`src/rtl/control_unit_pkg.sv`:
```
// Shared types and widths for the ultrasonic front-end control unit.
// The DAC step helper keeps the amount-to-code scaling in one place.
package control_unit_pkg;

   typedef enum logic {OFF = 1'b0, ON = 1'b1} cu_state_t;

   localparam int DATA_W    = 25;
   localparam int DAC_W     = 12;
   localparam int AMT_W     = 8;
   localparam int DAC_SHIFT = 4;

   localparam logic [DAC_W-1:0] DAC_MAX = 12'hFFF;

   // One amount unit equals 16 DAC codes; 8 + 4 bits fill the 12-bit DAC exactly.
   function automatic logic [DAC_W-1:0] dac_step(input logic [AMT_W-1:0] amount);
      return {amount, {DAC_SHIFT{1'b0}}};
   endfunction

endpackage

```
`src/rtl/dac_level_reg.sv`:
```
// Saturating DAC power-level accumulator with rising-edge detection on the
// increase/decrease orders and a synchronous clear while the unit is off.
module dac_level_reg
   import control_unit_pkg::*;
(
   input  logic             clk,
   input  logic             rst_n,
   input  logic             i_clear,
   input  logic             i_inc,
   input  logic             i_dec,
   input  logic [AMT_W-1:0] i_amount,
   output logic [DAC_W-1:0] o_level
);

   logic             r_inc_d;
   logic             r_dec_d;
   logic [DAC_W-1:0] r_level;

   logic             w_inc_rise;
   logic             w_dec_rise;
   logic [DAC_W-1:0] w_step;
   logic [DAC_W:0]   w_sum;
   logic [DAC_W:0]   w_diff;
   logic [DAC_W-1:0] w_level_nxt;

   assign w_inc_rise = i_inc & ~r_inc_d;
   assign w_dec_rise = i_dec & ~r_dec_d;
   assign w_step     = dac_step(i_amount);

   // Extra MSB on both paths: carry means overflow, borrow means underflow.
   assign w_sum  = {1'b0, r_level} + {1'b0, w_step};
   assign w_diff = {1'b0, r_level} - {1'b0, w_step};

   always_comb begin
      w_level_nxt = r_level;
      if (i_clear) begin
         w_level_nxt = '0;
      end else if (w_inc_rise && !w_dec_rise) begin
         w_level_nxt = w_sum[DAC_W] ? DAC_MAX : w_sum[DAC_W-1:0];
      end else if (w_dec_rise && !w_inc_rise) begin
         w_level_nxt = w_diff[DAC_W] ? '0 : w_diff[DAC_W-1:0];
      end
   end

   always_ff @(posedge clk or negedge rst_n) begin
      if (!rst_n) begin
         r_inc_d <= 1'b0;
         r_dec_d <= 1'b0;
         r_level <= '0;
      end else begin
         r_inc_d <= i_inc;
         r_dec_d <= i_dec;
         r_level <= w_level_nxt;
      end
   end

   assign o_level = r_level;

endmodule

```
`src/rtl/control_unit.sv`:
```
// Central control unit: on/off state, DAC level control and buffer-to-AXI
// transfer. All outputs are registered from the next-state decision.
//
//   state | meaning
//   OFF   | idle; DAC and AXI word forced to 0, no transfer, no_order high
//   ON    | DAC adjustable, transfers run while rec_en=1 and sendEnable=0
module control_unit
   import control_unit_pkg::*;
(
   input  logic              clk,
   input  logic              rst_n,
   input  logic              ValidSignal,
   input  logic              onSignal,
   input  logic              offSignal,
   input  logic              increaseSignal,
   input  logic              decreaseSignal,
   input  logic [AMT_W-1:0]  AmountSignal,
   input  logic              sendEnable,
   input  logic              rec_en,
   input  logic [DATA_W-1:0] buf_in,
   output logic              send_enB,
   output logic              sending,
   output logic [DATA_W-1:0] AXI_OUT,
   output logic              no_order,
   output logic [DAC_W-1:0]  outputDAC
);

   cu_state_t         r_state;
   cu_state_t         w_state_nxt;
   logic              r_send_enB;
   logic              r_sending;
   logic              r_no_order;
   logic [DATA_W-1:0] r_axi;

   logic              w_on_cmd;
   logic              w_off_cmd;
   logic              w_xfer;
   logic              w_sending_nxt;
   logic              w_no_order_nxt;
   logic [DATA_W-1:0] w_axi_nxt;
   logic [DAC_W-1:0]  w_dac_level;

   assign w_off_cmd = ValidSignal & offSignal;
   assign w_on_cmd  = ValidSignal & onSignal & ~offSignal;

   always_comb begin
      w_state_nxt    = r_state;
      w_sending_nxt  = 1'b0;
      w_axi_nxt      = r_axi;
      w_no_order_nxt = 1'b1;
      w_xfer         = 1'b0;

      if (w_off_cmd) begin
         w_state_nxt = OFF;
      end else if (w_on_cmd) begin
         w_state_nxt = ON;
      end

      // Outputs follow the state being entered, so an off order drops a
      // transfer on the same edge and an on order can start one.
      case (w_state_nxt)
         OFF: begin
            w_axi_nxt = '0;
         end
         ON: begin
            w_no_order_nxt = 1'b0;
            w_xfer         = rec_en & ~sendEnable;
            if (w_xfer) begin
               w_sending_nxt = 1'b1;
               w_axi_nxt     = buf_in;
            end
         end
         default: begin
            w_axi_nxt = '0;
         end
      endcase
   end

   always_ff @(posedge clk or negedge rst_n) begin
      if (!rst_n) begin
         r_state    <= OFF;
         r_send_enB <= 1'b0;
         r_sending  <= 1'b0;
         r_no_order <= 1'b1;
         r_axi      <= '0;
      end else begin
         r_state    <= w_state_nxt;
         r_send_enB <= w_sending_nxt;
         r_sending  <= w_sending_nxt;
         r_no_order <= w_no_order_nxt;
         r_axi      <= w_axi_nxt;
      end
   end

   dac_level_reg u_dac_level_reg (
      .clk      (clk),
      .rst_n    (rst_n),
      .i_clear  (w_state_nxt == OFF),
      .i_inc    (ValidSignal & increaseSignal),
      .i_dec    (ValidSignal & decreaseSignal),
      .i_amount (AmountSignal),
      .o_level  (w_dac_level)
   );

   assign send_enB  = r_send_enB;
   assign sending   = r_sending;
   assign AXI_OUT   = r_axi;
   assign no_order  = r_no_order;
   assign outputDAC = w_dac_level;

endmodule

```
`config.mk`:
```
export PLATFORM = ihp-sg13g2
export DESIGN_NAME = control_unit
export DESIGN_NICKNAME = d
export VERILOG_FILES = /design/src/rtl/control_unit_pkg.sv /design/src/rtl/dac_level_reg.sv /design/src/rtl/control_unit.sv
export SDC_FILE = /design/constraint.sdc
export NUM_CORES = 1
export LEC_CHECK = 0
export ABC_AREA = 0
export CORE_AREA = 20 20 134 137
export CTS_BUF_LIST = sg13g2_buf_4
export DETAILED_ROUTE_END_ITERATION = 7
export DIE_AREA = 0 0 154 157
export DONT_BUFFER_PORTS = 1
export GPL_TIMING_DRIVEN = 0
export HOLD_SLACK_MARGIN = 0.05
export PLACE_DENSITY = 0.51
export SYNTH_ARGS = -nofsm -noshare
export SYNTH_HDL_FRONTEND = slang
export SYNTH_SLANG_ARGS = --single-unit
```
`constraint.sdc`:
```
create_clock -name clk -period 1.7 [get_ports clk]
set_input_delay 0.17 -clock clk [delete_from_list [all_inputs] [get_ports clk]]
set_output_delay 0.17 -clock clk [all_outputs]
set_load 0.01 [all_outputs]
```
`ihp-sg13g2_excerpts/config.mk`:
```
# Some lines of ihp-sg13g2/config.mk
# A value set with ?= is a default, which the design's own settings replace.
export DONT_USE_CELLS += \
sg13g2_lgcp_1 \
sg13g2_sighold \
sg13g2_slgcp_1 \
sg13g2_dfrbp_2
export MIN_ROUTING_LAYER    ?= Metal2
export MAX_ROUTING_LAYER    ?= Metal5
```
`ihp-sg13g2_excerpts/tech.lef`:
```
# Some lines of ihp-sg13g2/lef/sg13g2_tech.lef
LAYER Metal1
  TYPE ROUTING ;
  DIRECTION HORIZONTAL ;
  PITCH 0.42 ;
  WIDTH 0.16 ;
END Metal1
LAYER Metal2
  TYPE ROUTING ;
  DIRECTION VERTICAL ;
  PITCH 0.48 ;
  WIDTH 0.20 ;
END Metal2
LAYER Metal3
  TYPE ROUTING ;
  DIRECTION HORIZONTAL ;
  PITCH 0.42 ;
  WIDTH 0.20 ;
END Metal3
LAYER Metal4
  TYPE ROUTING ;
  DIRECTION VERTICAL ;
  PITCH 0.48 ;
  WIDTH 0.20 ;
END Metal4
LAYER Metal5
  TYPE ROUTING ;
  DIRECTION HORIZONTAL ;
  PITCH 0.42 ;
  WIDTH 0.20 ;
END Metal5
# Some lines of ihp-sg13g2/lef/sg13g2_stdcell.lef
SITE CoreSite
  CLASS CORE ;
  SIZE 0.48 BY 3.78 ;
END CoreSite
```
`ihp-sg13g2_excerpts/setRC.tcl`:
```
# Some lines of ihp-sg13g2/setRC.tcl
# kohm/um and pF/um, for estimates until the routed wires are extracted.
set_layer_rc -layer Metal2 -resistance 2.53519E-03 -capacitance 1.69121E-04
set_layer_rc -layer Metal3 -resistance 1.54329E-03 -capacitance 1.82832E-04
set_layer_rc -layer Metal4 -resistance 6.31424E-04 -capacitance 1.66454E-04
set_layer_rc -layer Metal5 -resistance 6.84051E-04 -capacitance 8.57431E-05
set_wire_rc -signal -resistance 2.07259E-03 -capacitance 1.73072E-04
set_wire_rc -clock -resistance 2.48603E-03 -capacitance 1.44812E-04
```
`ihp-sg13g2_excerpts/cells.lib`:
```
/* An excerpt, not the whole library; the values are those that the flow read. It holds, for a
   selection of cell families, the type with the most instances after synthesis of the first run. It
   also covers part of the worst setup path after synthesis of the first run. Some of that path's
   arcs have their delay table, in full. Where several tables fit an arc's edges, the slowest sets
   its delay; tables that set no delay on this path are left out. Further tables are examples, with
   their first few index points only. Other cells, attributes and tables are omitted. */
/* ihp-sg13g2/lib/sg13g2_stdcell_typ_1p20V_25C.lib */
library (sg13g2_stdcell_typ_1p20V_25C) {
  delay_model : table_lookup;
  capacitive_load_unit (1,pf);
  leakage_power_unit : "1pW";
  time_unit : "1ns";
  voltage_unit : "1V";
  nom_temperature : 25;
  nom_voltage : 1.2;
  operating_conditions (sg13g2_stdcell_typ_1p20V_25C) {
    process : 1;
    temperature : 25;
    voltage : 1.2;
  }
  power_lut_template (POWER_7x7ds1) {
    variable_1 : input_transition_time;
    variable_2 : total_output_net_capacitance;
  }
  lu_table_template (TIMING_DELAY_7x7ds1) {
    variable_1 : input_net_transition;
    variable_2 : total_output_net_capacitance;
  }
  power_lut_template (passive_POWER_7x1ds1) {
    variable_1 : input_transition_time;
  }
  cell (sg13g2_a221oi_1) {
    area : 14.5152;
    pin (Y) {
      direction : "output";
      function : "!((A1*A2)+(B1*B2)+C1)";
      timing () {
        related_pin : "A2";
        timing_sense : negative_unate;
        timing_type : combinational;
        when : "(A1 * B1 * !B2 * !C1)";
        cell_rise (TIMING_DELAY_7x7ds1) {
          index_1 ("0.0186, 0.0966, 0.174, 0.3294, 0.6408, 1.263, 2.5074");
          index_2 ("0.001, 0.0234, 0.039, 0.0648, 0.108, 0.18, 0.3");
          values ( \
            "0.118621, 0.318279, 0.455509, 0.682144, 1.06126, 1.69295, 2.74547", \
            "0.148888, 0.349803, 0.48724, 0.714417, 1.09371, 1.72585, 2.77782", \
            "0.16945, 0.373222, 0.510878, 0.738071, 1.11769, 1.74922, 2.80309", \
            "0.200227, 0.415539, 0.554807, 0.782205, 1.16219, 1.79458, 2.84683", \
            "0.241427, 0.486626, 0.633852, 0.867223, 1.24912, 1.88153, 2.93511", \
            "0.2868, 0.592015, 0.759565, 1.01333, 1.41199, 2.05194, 3.10514", \
            "0.339234, 0.742133, 0.949066, 1.24206, 1.68704, 2.36914, 3.44898" \
          );
        }
      }
    }
    pin (A1) {
      direction : "input";
      capacitance : 0.00296655;
      rise_capacitance : 0.00294125;
      fall_capacitance : 0.00299185;
    }
    pin (A2) {
      direction : "input";
      capacitance : 0.00300247;
      rise_capacitance : 0.00305076;
      fall_capacitance : 0.00295419;
    }
    pin (B1) {
      direction : "input";
      capacitance : 0.00292453;
      rise_capacitance : 0.00291621;
      fall_capacitance : 0.00293285;
    }
    pin (B2) {
      direction : "input";
      capacitance : 0.00302059;
      rise_capacitance : 0.00308525;
      fall_capacitance : 0.00295594;
    }
    pin (C1) {
      direction : "input";
      capacitance : 0.0028559;
      rise_capacitance : 0.00293337;
      fall_capacitance : 0.00277843;
    }
  }
  cell (sg13g2_a22oi_1) {
    area : 10.8486;
    cell_leakage_power : 138.865;
    pin (Y) {
      direction : "output";
      function : "!((A1*A2)+(B1*B2))";
      internal_power () {
        related_pin : "B2";
        rise_power (POWER_7x7ds1) {
          index_1 ("0.0186, 0.0966");
          index_2 ("0.001, 0.0234");
          values ( \
            "0.00281697, 0.00308297", \
            "0.0025287, 0.00283682" \
          );
        }
      }
    }
    pin (A1) {
      direction : "input";
      capacitance : 0.00310361;
      rise_capacitance : 0.00308057;
      fall_capacitance : 0.00312665;
    }
    pin (A2) {
      direction : "input";
      capacitance : 0.00309569;
      rise_capacitance : 0.00314706;
      fall_capacitance : 0.00304433;
    }
    pin (B1) {
      direction : "input";
      capacitance : 0.00303787;
      rise_capacitance : 0.00317505;
      fall_capacitance : 0.0029007;
    }
    pin (B2) {
      direction : "input";
      capacitance : 0.00301539;
      rise_capacitance : 0.00307879;
      fall_capacitance : 0.002952;
    }
  }
  cell (sg13g2_dfrbpq_1) {
    area : 48.9888;
    cell_leakage_power : 510.516;
    pin (Q) {
      direction : "output";
      function : "IQ";
      timing () {
        related_pin : "CLK";
        timing_sense : non_unate;
        timing_type : rising_edge;
        cell_rise (TIMING_DELAY_7x7ds1) {
          index_1 ("0.0186, 0.0966, 0.174, 0.3294, 0.6408, 1.263, 2.5074");
          index_2 ("0.001, 0.0234, 0.039, 0.0648, 0.108, 0.18, 0.3");
          values ( \
            "0.156312, 0.221556, 0.264872, 0.336742, 0.456284, 0.655461, 0.98727", \
            "0.193883, 0.259702, 0.303134, 0.374646, 0.494267, 0.693571, 1.02603", \
            "0.219552, 0.28525, 0.328671, 0.400172, 0.519756, 0.718981, 1.05283", \
            "0.258003, 0.323679, 0.367198, 0.438686, 0.558207, 0.75734, 1.0894", \
            "0.313349, 0.378983, 0.422406, 0.494019, 0.613563, 0.812697, 1.14462", \
            "0.389671, 0.455303, 0.498808, 0.570266, 0.689911, 0.889149, 1.22102", \
            "0.492522, 0.55849, 0.601935, 0.673454, 0.793027, 0.992345, 1.32417" \
          );
        }
      }
    }
    pin (CLK) {
      direction : "input";
      capacitance : 0.00276968;
      rise_capacitance : 0.00296935;
      fall_capacitance : 0.00253673;
      internal_power () {
        rise_power (passive_POWER_7x1ds1) {
          index_1 ("0.0186, 0.0966");
          values ( \
            "0.0110468, 0.0106605" \
          );
        }
      }
    }
    pin (D) {
      direction : "input";
      capacitance : 0.00141962;
      rise_capacitance : 0.00140953;
      fall_capacitance : 0.00142972;
    }
    pin (RESET_B) {
      direction : "input";
      capacitance : 0.00508666;
      rise_capacitance : 0.00509659;
      fall_capacitance : 0.00507838;
    }
    ff (IQ,IQN) {
      clear : "RESET_B'";
      clocked_on : "CLK";
      next_state : "D";
    }
  }
  cell (sg13g2_inv_1) {
    area : 5.4432;
    cell_leakage_power : 63.0032;
    pin (Y) {
      direction : "output";
      function : "!(A)";
    }
    pin (A) {
      direction : "input";
      capacitance : 0.00286745;
      rise_capacitance : 0.0029192;
      fall_capacitance : 0.00281571;
    }
  }
  cell (sg13g2_nand3_1) {
    area : 9.072;
    pin (Y) {
      direction : "output";
      function : "!(A*B*C)";
      timing () {
        related_pin : "B";
        timing_sense : negative_unate;
        timing_type : combinational;
        cell_fall (TIMING_DELAY_7x7ds1) {
          index_1 ("0.0186, 0.0966, 0.174, 0.3294, 0.6408, 1.263, 2.5074");
          index_2 ("0.001, 0.0234, 0.039, 0.0648, 0.108, 0.18, 0.3");
          values ( \
            "0.0533148, 0.188643, 0.281644, 0.435409, 0.692412, 1.12095, 1.83511", \
            "0.0793009, 0.223065, 0.316535, 0.470481, 0.727995, 1.15692, 1.87092", \
            "0.0964369, 0.254611, 0.349713, 0.504202, 0.761771, 1.19054, 1.9057", \
            "0.119542, 0.308527, 0.411013, 0.569884, 0.82877, 1.25777, 1.97299", \
            "0.151558, 0.395689, 0.514605, 0.689952, 0.960926, 1.39386, 2.10871", \
            "0.19783, 0.52577, 0.675432, 0.886294, 1.19177, 1.65365, 2.38264", \
            "0.268195, 0.709684, 0.911292, 1.18024, 1.55747, 2.09096, 2.88425" \
          );
        }
      }
    }
    pin (A) {
      direction : "input";
      capacitance : 0.00287977;
      rise_capacitance : 0.00291574;
      fall_capacitance : 0.0028438;
    }
    pin (B) {
      direction : "input";
      capacitance : 0.00300949;
      rise_capacitance : 0.00311491;
      fall_capacitance : 0.00290407;
    }
    pin (C) {
      direction : "input";
      capacitance : 0.00297917;
      rise_capacitance : 0.00310025;
      fall_capacitance : 0.00285809;
    }
  }
}
```
Use of the excerpt's cells after synthesis of the first run
Cells by type
  dfrbpq_1: count 39, total area 1910.6 µm²
  inv_1: count 38, total area 206.8 µm²
  a22oi_1: count 30, total area 325.5 µm²
  a221oi_1: count 12, total area 174.2 µm²
  nand3_1: count 10, total area 90.7 µm²
  types not in the excerpt (28): count 175, total area 1714.6 µm²
  total: count 304, total area 4422.4 µm²

Slew, load and delay along the worst setup path after synthesis of the first run
OpenSTA, ideal clock, no wires.
Launch
  path type: register to register
  launch clock arrival: 0.0000 ns
Arcs
  dfrbpq_1: pins CLK -> Q, edges rise -> rise, input slew 0.0000 ns, load 0.0209 pF, cell delay 0.2053 ns, output arrival 0.2053 ns
  buf_8: pins A -> X, edges rise -> rise, input slew 0.0937 ns, load 0.0329 pF, cell delay 0.1049 ns, output arrival 0.3102 ns
  nand3_1: pins B -> Y, edges rise -> fall, input slew 0.0330 ns, load 0.0060 pF, cell delay 0.0884 ns, output arrival 0.3987 ns
  a221oi_1: pins B2 -> Y, edges fall -> rise, input slew 0.0947 ns, load 0.0089 pF, cell delay 0.2067 ns, output arrival 0.6053 ns
  nor2_1: pins B -> Y, edges rise -> fall, input slew 0.1816 ns, load 0.0080 pF, cell delay 0.0870 ns, output arrival 0.6923 ns
  a221oi_1: pins A2 -> Y, edges fall -> rise, input slew 0.0617 ns, load 0.0069 pF, cell delay 0.1884 ns, output arrival 0.8807 ns
  o21ai_1: pins A1 -> Y, edges rise -> fall, input slew 0.1568 ns, load 0.0087 pF, cell delay 0.1251 ns, output arrival 1.0058 ns
  xor2_1: pins A -> X, edges fall -> fall, input slew 0.0838 ns, load 0.0029 pF, cell delay 0.1172 ns, output arrival 1.1230 ns
  a221oi_1: pins B1 -> Y, edges fall -> rise, input slew 0.0504 ns, load 0.0031 pF, cell delay 0.1252 ns, output arrival 1.2482 ns
  nand3_1: pins C -> Y, edges rise -> fall, input slew 0.1109 ns, load 0.0014 pF, cell delay 0.0888 ns, output arrival 1.3370 ns
At the end point
  data arrival time: 1.3370 ns
  data required time: 1.5736 ns
  slack: 0.2366 ns

==> results by group, run 1 <==
Timing
  – Max_slew headroom: 81.3%
  – Final setup fails: 0
  – Fmax: roughly 0.61 GHz
  – Max Clock Skew: roughly 4.9 ps
  – Post-route clock period utilization: between 90% and 100%
  – RSZ-0062 raised after global routing: yes
  – Final hold violation count: 0
  – Final Slew Violations: 0
  – Post-route minimum period: between 1500 and 2000 ps
  – Max-fanout violation count: 2
  – Setup ws final: 49.8 ps
  – Worst slew pin tran: ~470 ps

Route
  – WL Metal2: between 5 and 6 mm
  – Metal3 routed WL: about 5.3 mm
  – Max layer used: Metal4
  – Initial DRT Pass Iterations: 4
  – # DRC: 0
  – Via density: between 6 and 7
  – DR WL Metal4: roughly 86 um
  – Drt total wl: roughly 11 mm
  – Routed WL per cell: 31.0 um
  – Iter 0 DRT Violations: between 150 and 200
  – Antenna-violating nets left: 0
  – Via count: ~2,400

Cells and area
  – Nets: ~390
  – Layout Utilization: 38.5%
  – Area delta synth->final: 12.4%
  – Commonest non-fill, non-tap cell in the layout: inv_1
  – Most frequent cells in the layout: inv_1, dfrbpq_1, buf_1
  – N_diodes: 0
  – Post-Layout Cell Count: 350
  – Multi-input combinational cell area: ~0.0022 mm^2
  – Fillers: roughly 840
  – Area taken by flip-flops and latches: 0.00192 mm^2
  – Layout cell share with drive strength beyond 1: between 10% and 20%

Clock network
  – Total CTS buffers: 9
  – CTS Sinks: 39
  – CTS tree: built
  – CTS root buffer: buf_4
  – # H-tree levels: 3
  – Clk pin slew, worst setup/hold paths: ~40 ps
  – Deepest clock path buffer count: 2
  – Skew-Pair Late Insertion Delay: roughly 230 ps

Power and ir drop
  – Sw frac: 20.5%
  – PD cells: a little over 400 mW/mm^2
  – Leakage Power: between 500 and 600 nW
  – Pint: between 1.5 and 2 mW
  – Psw: about 0.42 mW
  – Comb pwr share: 14.3%
  – Sequential fraction of design power: approximately two thirds
  – Peak supply drop: ~0.0041 V
  – Clock network power share: 19.8%

Synth
  – Post-synth top area share: 43.2%
  – Syn Std Cell Area: 0.00442 mm^2
  – Post-synth cell types: 33
  – Synthesized instance count: between 300 and 400
  – Yosys warns: 1
  – Top post-synthesis cells by area: dfrbpq_1, a22oi_1, inv_1, a221oi_1, nor2_1
  – Post-synth top area cell: dfrbpq_1
  – Seq/Total Area, Yosys: 43.2%
  – Mean cell area of the mapped netlist: 14.6 um^2
  – Syn Nets: around 350
  – #FFs+latches synth: 39
  – Synth Flop Type: dfrbpq_1

GRT
  – Vias in the first global route: about 2,400
  – Initial antenna violation count: 0
  – First-pass GRT wire length: 16.2 mm
  – Largest net degree at the start of global routing: 30
  – Total track usage: 6.05%
  – GR Overflow Total: 0

Worst setup path
  – R2R Setup Slk: between 40 and 50 ps
  – Reg2Reg Depth: 10
  – Critical path class: reg -> reg
  – Crit start category: register
  – Crit end category: register
  – Crit path from: u_dac_level_reg.o_level[4]
  – Worst EP required: ~1800 ps
  – Worst path arrival time: 1740 ps
  – Crit Path Max Fanout: 3
  – Critical path capture point: u_dac_level_reg.o_level[10]
  – Reg2Reg Launch Point: u_dac_level_reg.o_level[4]
  – Worst R2R End: u_dac_level_reg.o_level[10]

Floorplanning
  – Area of the die: around 0.024 mm^2
  – Core area: roughly 0.013 mm^2
  – Die width: between 150 and 200 um
  – Initial Util: 34.3%
  – # Taps: 0
  – # rows: 30
  – Ports: 82
  – Die height: roughly 160 um

Min path
  – Min-Delay Path Class: in -> reg

Placed design
  – Post-DP HPWL: between 8 and 9 mm
  – Placed cells: roughly 320
  – Input/output buffers: 0
  – Pre-CTS setup slack: -154 ps
  – GPL Wtd Cong: about 0.55

Run status
  – Status: finished, violations left
  – Violated checks: max-fanout violations

Run
  – Max_cap viols: 0
worst min path at each step:
stage                              end  cells after the start  slack (ps)         from
2_1_floorplan  u_dac_level_reg.r_dec_d                      1         260  ValidSignal
3_3_place_gp   u_dac_level_reg.r_dec_d                      1         260  ValidSignal
3_5_place_dp   u_dac_level_reg.r_dec_d                      1         270  ValidSignal
4_1_cts                    AXI_OUT[16]                      0          50        rst_n
5_1_grt                    AXI_OUT[15]                      2          50   buf_in[15]
6_report                    AXI_OUT[4]                      2          70    buf_in[4]
sequential cells by signal (all words and copies together), names as in the netlist:
name	cells
no_order	1
sending	1
r_state	1
u_dac_level_reg.r_dec_d	1
u_dac_level_reg.r_inc_d	1
AXI_OUT	25
u_dac_level_reg.o_level	9
metal layers:
| layer | up-vias | track usage, % |
|---|---|---|
| Metal1 | 1196 | - |
| Metal2 | 1133 | 14.7 |
| Metal3 | 23 | 10.1 |
| Metal4 | 0 | 0 |
| Metal5 | - | 0 |
worst max-delay path: stages, from the launching register on:
cell	delay, ps
dfrbpq_2	230
buf_8	90
nand3_1	110
a221oi_1	150
buf_2	130
nor2_2	40
a221oi_1	210
o21ai_1	140
xor2_1	130
a221oi_1	150
nand3_1	130
power by group through the flow:
stage                     Sequential, mW  Clock, mW  Combinational, mW
after floorplan                     1.35          0              0.189
after global placement              1.36          0              0.238
after detailed placement            1.36          0              0.251
after CTS                           1.35      0.417              0.270
after global routing                1.35      0.447              0.325
final                               1.34      0.403              0.292
repair_timing:
item / 4_1_cts / 5_1_grt
pin swaps: 4 / 17
endpoints found under the hold margin: 6 / 10
resized for setup: 4 / 11
setup buffers: 4 / 8
endpoints found under the setup margin: 9 / 17
hold buffers: 7 / 3
cell usage after synthesis (all sizes together) (7+ instances only):
| master | count |
|---|---|
| a21oi | 12 |
| a221oi | 12 |
| a22oi | 30 |
| and2 | 10 |
| buf | 18 |
| dfrbpq | 39 |
| inv | 39 |
| nand2 | 18 |
| nand2b | 9 |
| nand3 | 10 |
| nor2 | 24 |
| nor2b | 10 |
| nor3 | 9 |
| nor4 | 7 |
| o21ai | 17 |
| xor2 | 8 |
final cells by class:
cell class                      instances  area share (%)
Buffer                                 18            3.03
Clock buffer                            9            2.63
Clock inverter                          1           0.109
Inverter                               39            4.31
Multi-Input combinational cell        208            43.8
Sequential cell                        39            38.6
Timing Repair Buffer                   36            7.55
through the flow:
step / hold slack (ps) / setup TNS (ps) / power (mW) / instance area (um^2)
after global routing: 52.8 / -145 / 2.12 / 4970
after global placement: 261 / -371 / 1.60 / 4420
after CTS: 52.0 / 0 / 2.03 / 4820
after floorplan: 257 / 0 / 1.54 / 4420
after detailed placement: 266 / -398 / 1.61 / 4530
final: 70.3 / 0 / 2.04 / 4970
cell families after synthesis:
group,synth area share (%)
buf+inv,8.16
simple gates,25.2
xor+xnor,4.60
flops,43.2
compound gates,18.8
No activity file was read; power rests on OpenSTA's default activity.
==> inputs of run 2 (changes only) <==
- HOLD_SLACK_MARGIN: 0.05 -> 0.15
==> run 2 against run 1 <==
  * The run now ends clean
  * Wire length grew 3.7%
  * Non-clock buffer count rose by 26
  * Fmax is 0.50% higher
  * Flip-flop and latch count unchanged
  * Power grew 1.6%
  * First-iteration DRC count down 2.5%
  * Die area did not move
  * Sequential power hardly changed
  * Critical path type unchanged
  * Critical endpoint unchanged
  * Largest cell class unchanged
==> results by group, run 2 (synthesized netlist as in run 1, its figures left out) <==
Cells and area
  – Area delta synth->final: 20.8%
  – Fillers: between 800 and 900
  – Layout cell share with drive strength beyond 1: a little under a tenth
  – Commonest non-fill, non-tap cell in the layout: buf_1
  – Nets: 419
  – Most frequent cells in the layout: buf_1, inv_1, dfrbpq_1
  – N_diodes: 0
  – Layout Utilization: slightly above 40%
  – Finished Cell Area: approximately 0.0053 mm^2
  – Post-Layout Cell Count: around 380
  – Largest register FFs: 25

Power and ir drop
  – Sequential fraction of design power: roughly 65%
  – Comb pwr share: 15.7%
  – Sw frac: about 20%
  – Pwr Total: 2.07 mW
  – Psw: between 0.4 and 0.5 mW
  – PD cells: 388 mW/mm^2
  – Leakage Power: 499 nW
  – Clock network power share: between 10% and 20%
  – Pint: approximately 1.6 mW
  – Peak supply drop: roughly 0.0054 V

Worst setup path
  – CP bufs+invs: 2
  – Reg2Reg Depth: 10
  – CP top delay family: compound AO/OA/AOI/OAI gates
  – Worst path arrival time: 1740 ps
  – Crit Path Max Fanout: 3
  – Crit start category: register
  – Crit end category: register
  – Critical path class: reg -> reg
  – Crit-path most repeated cell: a221oi_1
  – Critical path, cell by cell: buf_8 -> nand3_1 -> a221oi_1 -> buf_2 -> nor2_2 -> a221oi_1 -> o21ai_1 -> xor2_1 -> a221oi_1 -> nand3_1
  – Crit path max-delay cell type: dfrbpq_2
  – CP max stage delay: about 230 ps
  – Worst EP required: about 1800 ps
  – Cell count along the critical path: 10

GRT
  – GR Overflow Total: 0
  – Initial antenna violation count: 0
  – Total track usage: around 6.2%
  – Vias in the first global route: 2,506
  – First-pass GRT wire length: around 17 mm
  – Largest net degree at the start of global routing: 40

Clock network
  – Clk pin slew, worst setup/hold paths: roughly 40 ps
  – # H-tree levels: 3
  – CTS Sinks: 39
  – CTS tree: built
  – CTS root buffer: buf_4
  – Deepest clock path buffer count: 2
  – Skew-Pair Late Insertion Delay: approximately 230 ps
  – Total CTS buffers: 9

Placed design
  – Pre-CTS setup slack: -154 ps
  – Input/output buffers: 0
  – Post-DP Area: about 0.0045 mm^2
  – Post-DP HPWL: 8.45 mm
  – GPL Wtd Cong: about 0.55
  – Placed cells: 318

Timing
  – Post-route clock period utilization: 96.6%
  – Setup ws final: ~58 ps
  – Worst slew pin tran: between 200 and 300 ps
  – Fmax: about 0.61 GHz
  – Fin Hold WS: 172 ps
  – RSZ-0062 raised after global routing: yes
  – Final setup fails: 0
  – Post-route minimum period: between 1500 and 2000 ps
  – Final hold violation count: 0
  – Setup_tns: 0 ps
  – Max Clock Skew: 5.08 ps
  – Final Slew Violations: 0
  – Max_slew headroom: 88.6%
  – Max-fanout violation count: 0

Floorplanning
  – Ports: between 80 and 90
  – Core area: around 0.013 mm^2
  – # Taps: 0
  – Die height: 157 um
  – # rows: 30
  – Die width: roughly 150 um
  – Area of the die: around 0.024 mm^2
  – Initial Util: about a third

Route
  – Drt total wl: ~11 mm
  – Iter 0 DRT Violations: between 150 and 200
  – Via count: ~2,500
  – Antenna-violating nets left: 0
  – Routed WL per cell: approximately 30 um
  – Initial DRT Pass Iterations: 4
  – Via density: between 6 and 7
  – # DRC: 0

Run
  – Max_cap viols: 0

Min path
  – Min-Delay Path Class: in -> reg
  – WHS Path Cells: 3

Run status
  – Status: completed
[run 2: changes by cell type in the layout (fill, tap and decap cells not counted), sizes merged]
cell	before	now
buf	53	59
dlygate4sd3	10	30
[run 2: worst min-delay path: cells and delay by family]
| family | cells | cell delay [ps] |
|---|---|---|
| AOI/OAI and AO/OA | 3 | 190 |
[run 2: path summary, 6_finish.rpt]
path / start / endpoint / slack, ps
min in group asynchronous: rst_n / u_dac_level_reg.r_inc_d / 690
max in group asynchronous: rst_n / AXI_OUT[17] / 440
max reg2reg: u_dac_level_reg.o_level[4] / u_dac_level_reg.o_level[10] / 60
min reg2reg: AXI_OUT[6] / AXI_OUT[6] / 330
max: u_dac_level_reg.o_level[4] / u_dac_level_reg.o_level[10] / 60
min: AmountSignal[0] / u_dac_level_reg.o_level[4] / 170
[run 2: power groups by stage]
stage                     registers, mW  logic, mW  clock network (mW)
after floorplan                    1.35      0.189                   0
after global placement             1.36      0.238                   0
after detailed placement           1.36      0.251                   0
after CTS                          1.35      0.311               0.417
after global routing               1.35      0.361               0.448
final                              1.34      0.326               0.402
[run 2: repair_timing]
action                                  CTS  global route
endpoints found under the hold margin    67             0
pin swaps                                 4            17
hold buffers                             30             0
setup buffers                             4             8
endpoints found under the setup margin    9            17
resized for setup                         4            11
[run 2: area by class of cell]
type                    instances  area (um^2)  share of cell area (%)
clock buffers                   9          131                    2.45
inverters                      39          214                    4.01
repair buffers                 62          746                    14.0
plain buffers                  18          151                    2.82
clock inverters                 1         5.44                   0.102
multi-input cells             208         2180                    40.8
flip-flops and latches         39         1920                    35.9
[run 2: per-layer routing]
metal | wire (um) | track usage (%) | vias up | part of all wire [%]
Metal5 | 0 | 0 | - | 0
Metal4 | 175 | 0 | 0 | 1.6
Metal3 | 5490 | 10.1 | 33 | 49
Metal2 | 5600 | 15.2 | 1190 | 50
Metal1 | - | - | 1248 | -
==> inputs of run 3 (changes only) <==
- clock period: 1.7 -> 2 ns (I/O delays scaled with it)
==> run 3 against run 2 <==
  * Fmax down 10%
  * Power down 16%
  * Design area down 3.1%
  * Setup slack better by 120 ps
  * Clock skew about the same
  * Critical endpoint unchanged
==> results by group, run 3 (synthesized netlist as in run 1, its figures left out) <==
Power and ir drop
  – PD cells: approximately 340 mW/mm^2
  – Peak supply drop: 0.00440 V
  – Leakage Power: around 500 nW

Timing
  – Final Slew Violations: 0
  – Max Clock Skew: approximately 4.9 ps
  – Final hold violation count: 0
  – Fmax: 0.547 GHz
  – Setup_tns: 0 ps
  – Setup ws final: 174 ps
  – Max-fanout violation count: 0
  – Post-route clock period utilization: approximately nine tenths
  – Post-route minimum period: between 1500 and 2000 ps
  – RSZ-0062 raised after global routing: no
  – Final setup fails: 0
  – Max_slew headroom: between 80% and 90%
  – Worst slew pin tran: around 340 ps

Clock network
  – Resize count post-CTS: 0
  – CTS tree: built
  – Total CTS buffers: 9
  – Skew-Pair Late Insertion Delay: between 200 and 250 ps
  – # H-tree levels: 3
  – CTS Sinks: 39
  – Deepest clock path buffer count: 2
  – Clk pin slew, worst setup/hold paths: about 40 ps
  – CTS root buffer: buf_4

Cells and area
  – Area taken by flip-flops and latches: approximately 0.0019 mm^2
  – Largest register FFs: 25
  – N_diodes: 0
  – Post-Layout Cell Count: 363
  – Finished Cell Area: 0.00518 mm^2
  – Area delta synth->final: 17.1%
  – Layout cell share with drive strength beyond 1: 5.23%
  – Most frequent cells in the layout: dfrbpq_1, inv_1, buf_1
  – Multi-input combinational cell area: about 0.0022 mm^2
  – Fillers: roughly 800
  – Nets: 406

Worst setup path
  – CP max stage delay: ~320 ps
  – Crit path from: u_dac_level_reg.o_level[5]
  – Critical path class: reg -> reg
  – Worst path arrival time: 1920 ps
  – Worst EP required: between 2000 and 2500 ps
  – Crit-path most repeated cell: a221oi_1
  – Crit path max-delay cell type: dfrbpq_1
  – Worst R2R End: u_dac_level_reg.o_level[10]
  – CP top delay family: compound AO/OA/AOI/OAI gates
  – CP bufs+invs: 0
  – Critical path, cell by cell: nand3_1 -> a221oi_1 -> nor2_1 -> a221oi_1 -> o21ai_1 -> xor2_1 -> a221oi_1 -> nand3_1
  – Crit end category: register
  – Crit start category: register
  – Reg2Reg Depth: 8
  – Crit Path Max Fanout: 9
  – R2R Setup Slk: around 170 ps
  – Reg2Reg Launch Point: u_dac_level_reg.o_level[5]

Placed design
  – Post-DP HPWL: roughly 8.5 mm
  – Placed cells: about 320
  – Post-DP Area: roughly 0.0045 mm^2
  – Pre-CTS setup slack: roughly 150 ps
  – GPL Wtd Cong: around 0.55
  – Input/output buffers: 0

Route
  – Iter 0 DRT Violations: approximately 160
  – Antenna-violating nets left: 0
  – Routed WL per cell: about 31 um
  – Via count: 2,393
  – Initial DRT Pass Iterations: 4
  – Drt total wl: approximately 11 mm
  – # DRC: 0
  – Via density: ~6.6

Min path
  – WHS Path Cells: 2
  – WHS Endpoint: u_dac_level_reg.o_level[11]
  – Min-Delay Startpoint: AmountSignal[7]
  – Min-Delay Path Class: in -> reg

Floorplanning
  – # Taps: 0
  – Initial Util: around a third
  – Die height: approximately 160 um
  – # rows: 30
  – Die width: 154 um
  – Core area: roughly 0.013 mm^2
  – Ports: approximately 80
  – Area of the die: between 0.02 and 0.025 mm^2

GRT
  – Vias in the first global route: about 2,500
  – Most used routing layer: Metal2
  – First-pass GRT wire length: 16.5 mm
  – Global routing usage on Metal2: between 10% and 20%
  – GR Overflow Total: 0
  – Metal4 Usage GRT: 0%
  – Initial antenna violation count: 0
  – Total track usage: 6.09%
  – Largest net degree at the start of global routing: 40
  – Metal3 Use GR: around a tenth

Run status
  – Status: completed

Run
  – Max_cap viols: 0
run 3: layout make-up:
class	instances	share of cell area, %
buffer	18	2.84
clock buffer	9	2.52
clock inverter	1	0.105
inverter	39	4.13
multi-input combinational	208	41.6
sequential	39	36.9
timing repair buffer	49	11.9
run 3: worst register-to-register path, stage delays in order (launching register included):
cell and delay (ps):
dfrbpq_1 320, nand3_1 170, a221oi_1 290, nor2_1 130
a221oi_1 230, o21ai_1 160, xor2_1 140, a221oi_1 150
nand3_1 120
run 3: worst max-delay path by stage:
stage	end	depth (start not counted)	slack (ps)
2_1_floorplan	u_dac_level_reg.o_level[10]	9	540
3_3_place_gp	u_dac_level_reg.o_level[10]	9	180
3_5_place_dp	u_dac_level_reg.o_level[10]	8	150
4_1_cts	u_dac_level_reg.o_level[10]	8	150
5_1_grt	u_dac_level_reg.o_level[10]	8	6
6_report	u_dac_level_reg.o_level[10]	8	170
run 3: through the flow:
step,utilization [%],hold slack (ps),power [mW]
after CTS,39.8,150,1.76
final,40.1,163,1.75
after detailed placement,35.1,296,1.37
after global routing,40.1,156,1.82
after floorplan,-,287,1.31
after global placement,34.3,291,1.36
run 3: per-layer routing:
metal | vias to the layer above | wire length, um | part of all wire, %
Metal5 | - | 0 | 0
Metal4 | 0 | 157 | 1.4
Metal3 | 26 | 5400 | 49
Metal2 | 1148 | 5560 | 50
Metal1 | 1219 | - | -
run 3: report_power, final:
part	switching [mW]	internal, mW	total [mW]
clock	0.175	0.166	0.342
sequential	0.0329	1.11	1.14
combinational	0.149	0.114	0.263
total	0.357	1.39	1.75
run 3: timing repair:
action                                  in CTS  in global routing
hold endpoints to repair                    66                  0
endpoints found under the setup margin       0                  1
setup buffers                                0                  0
hold buffers                                29                  0
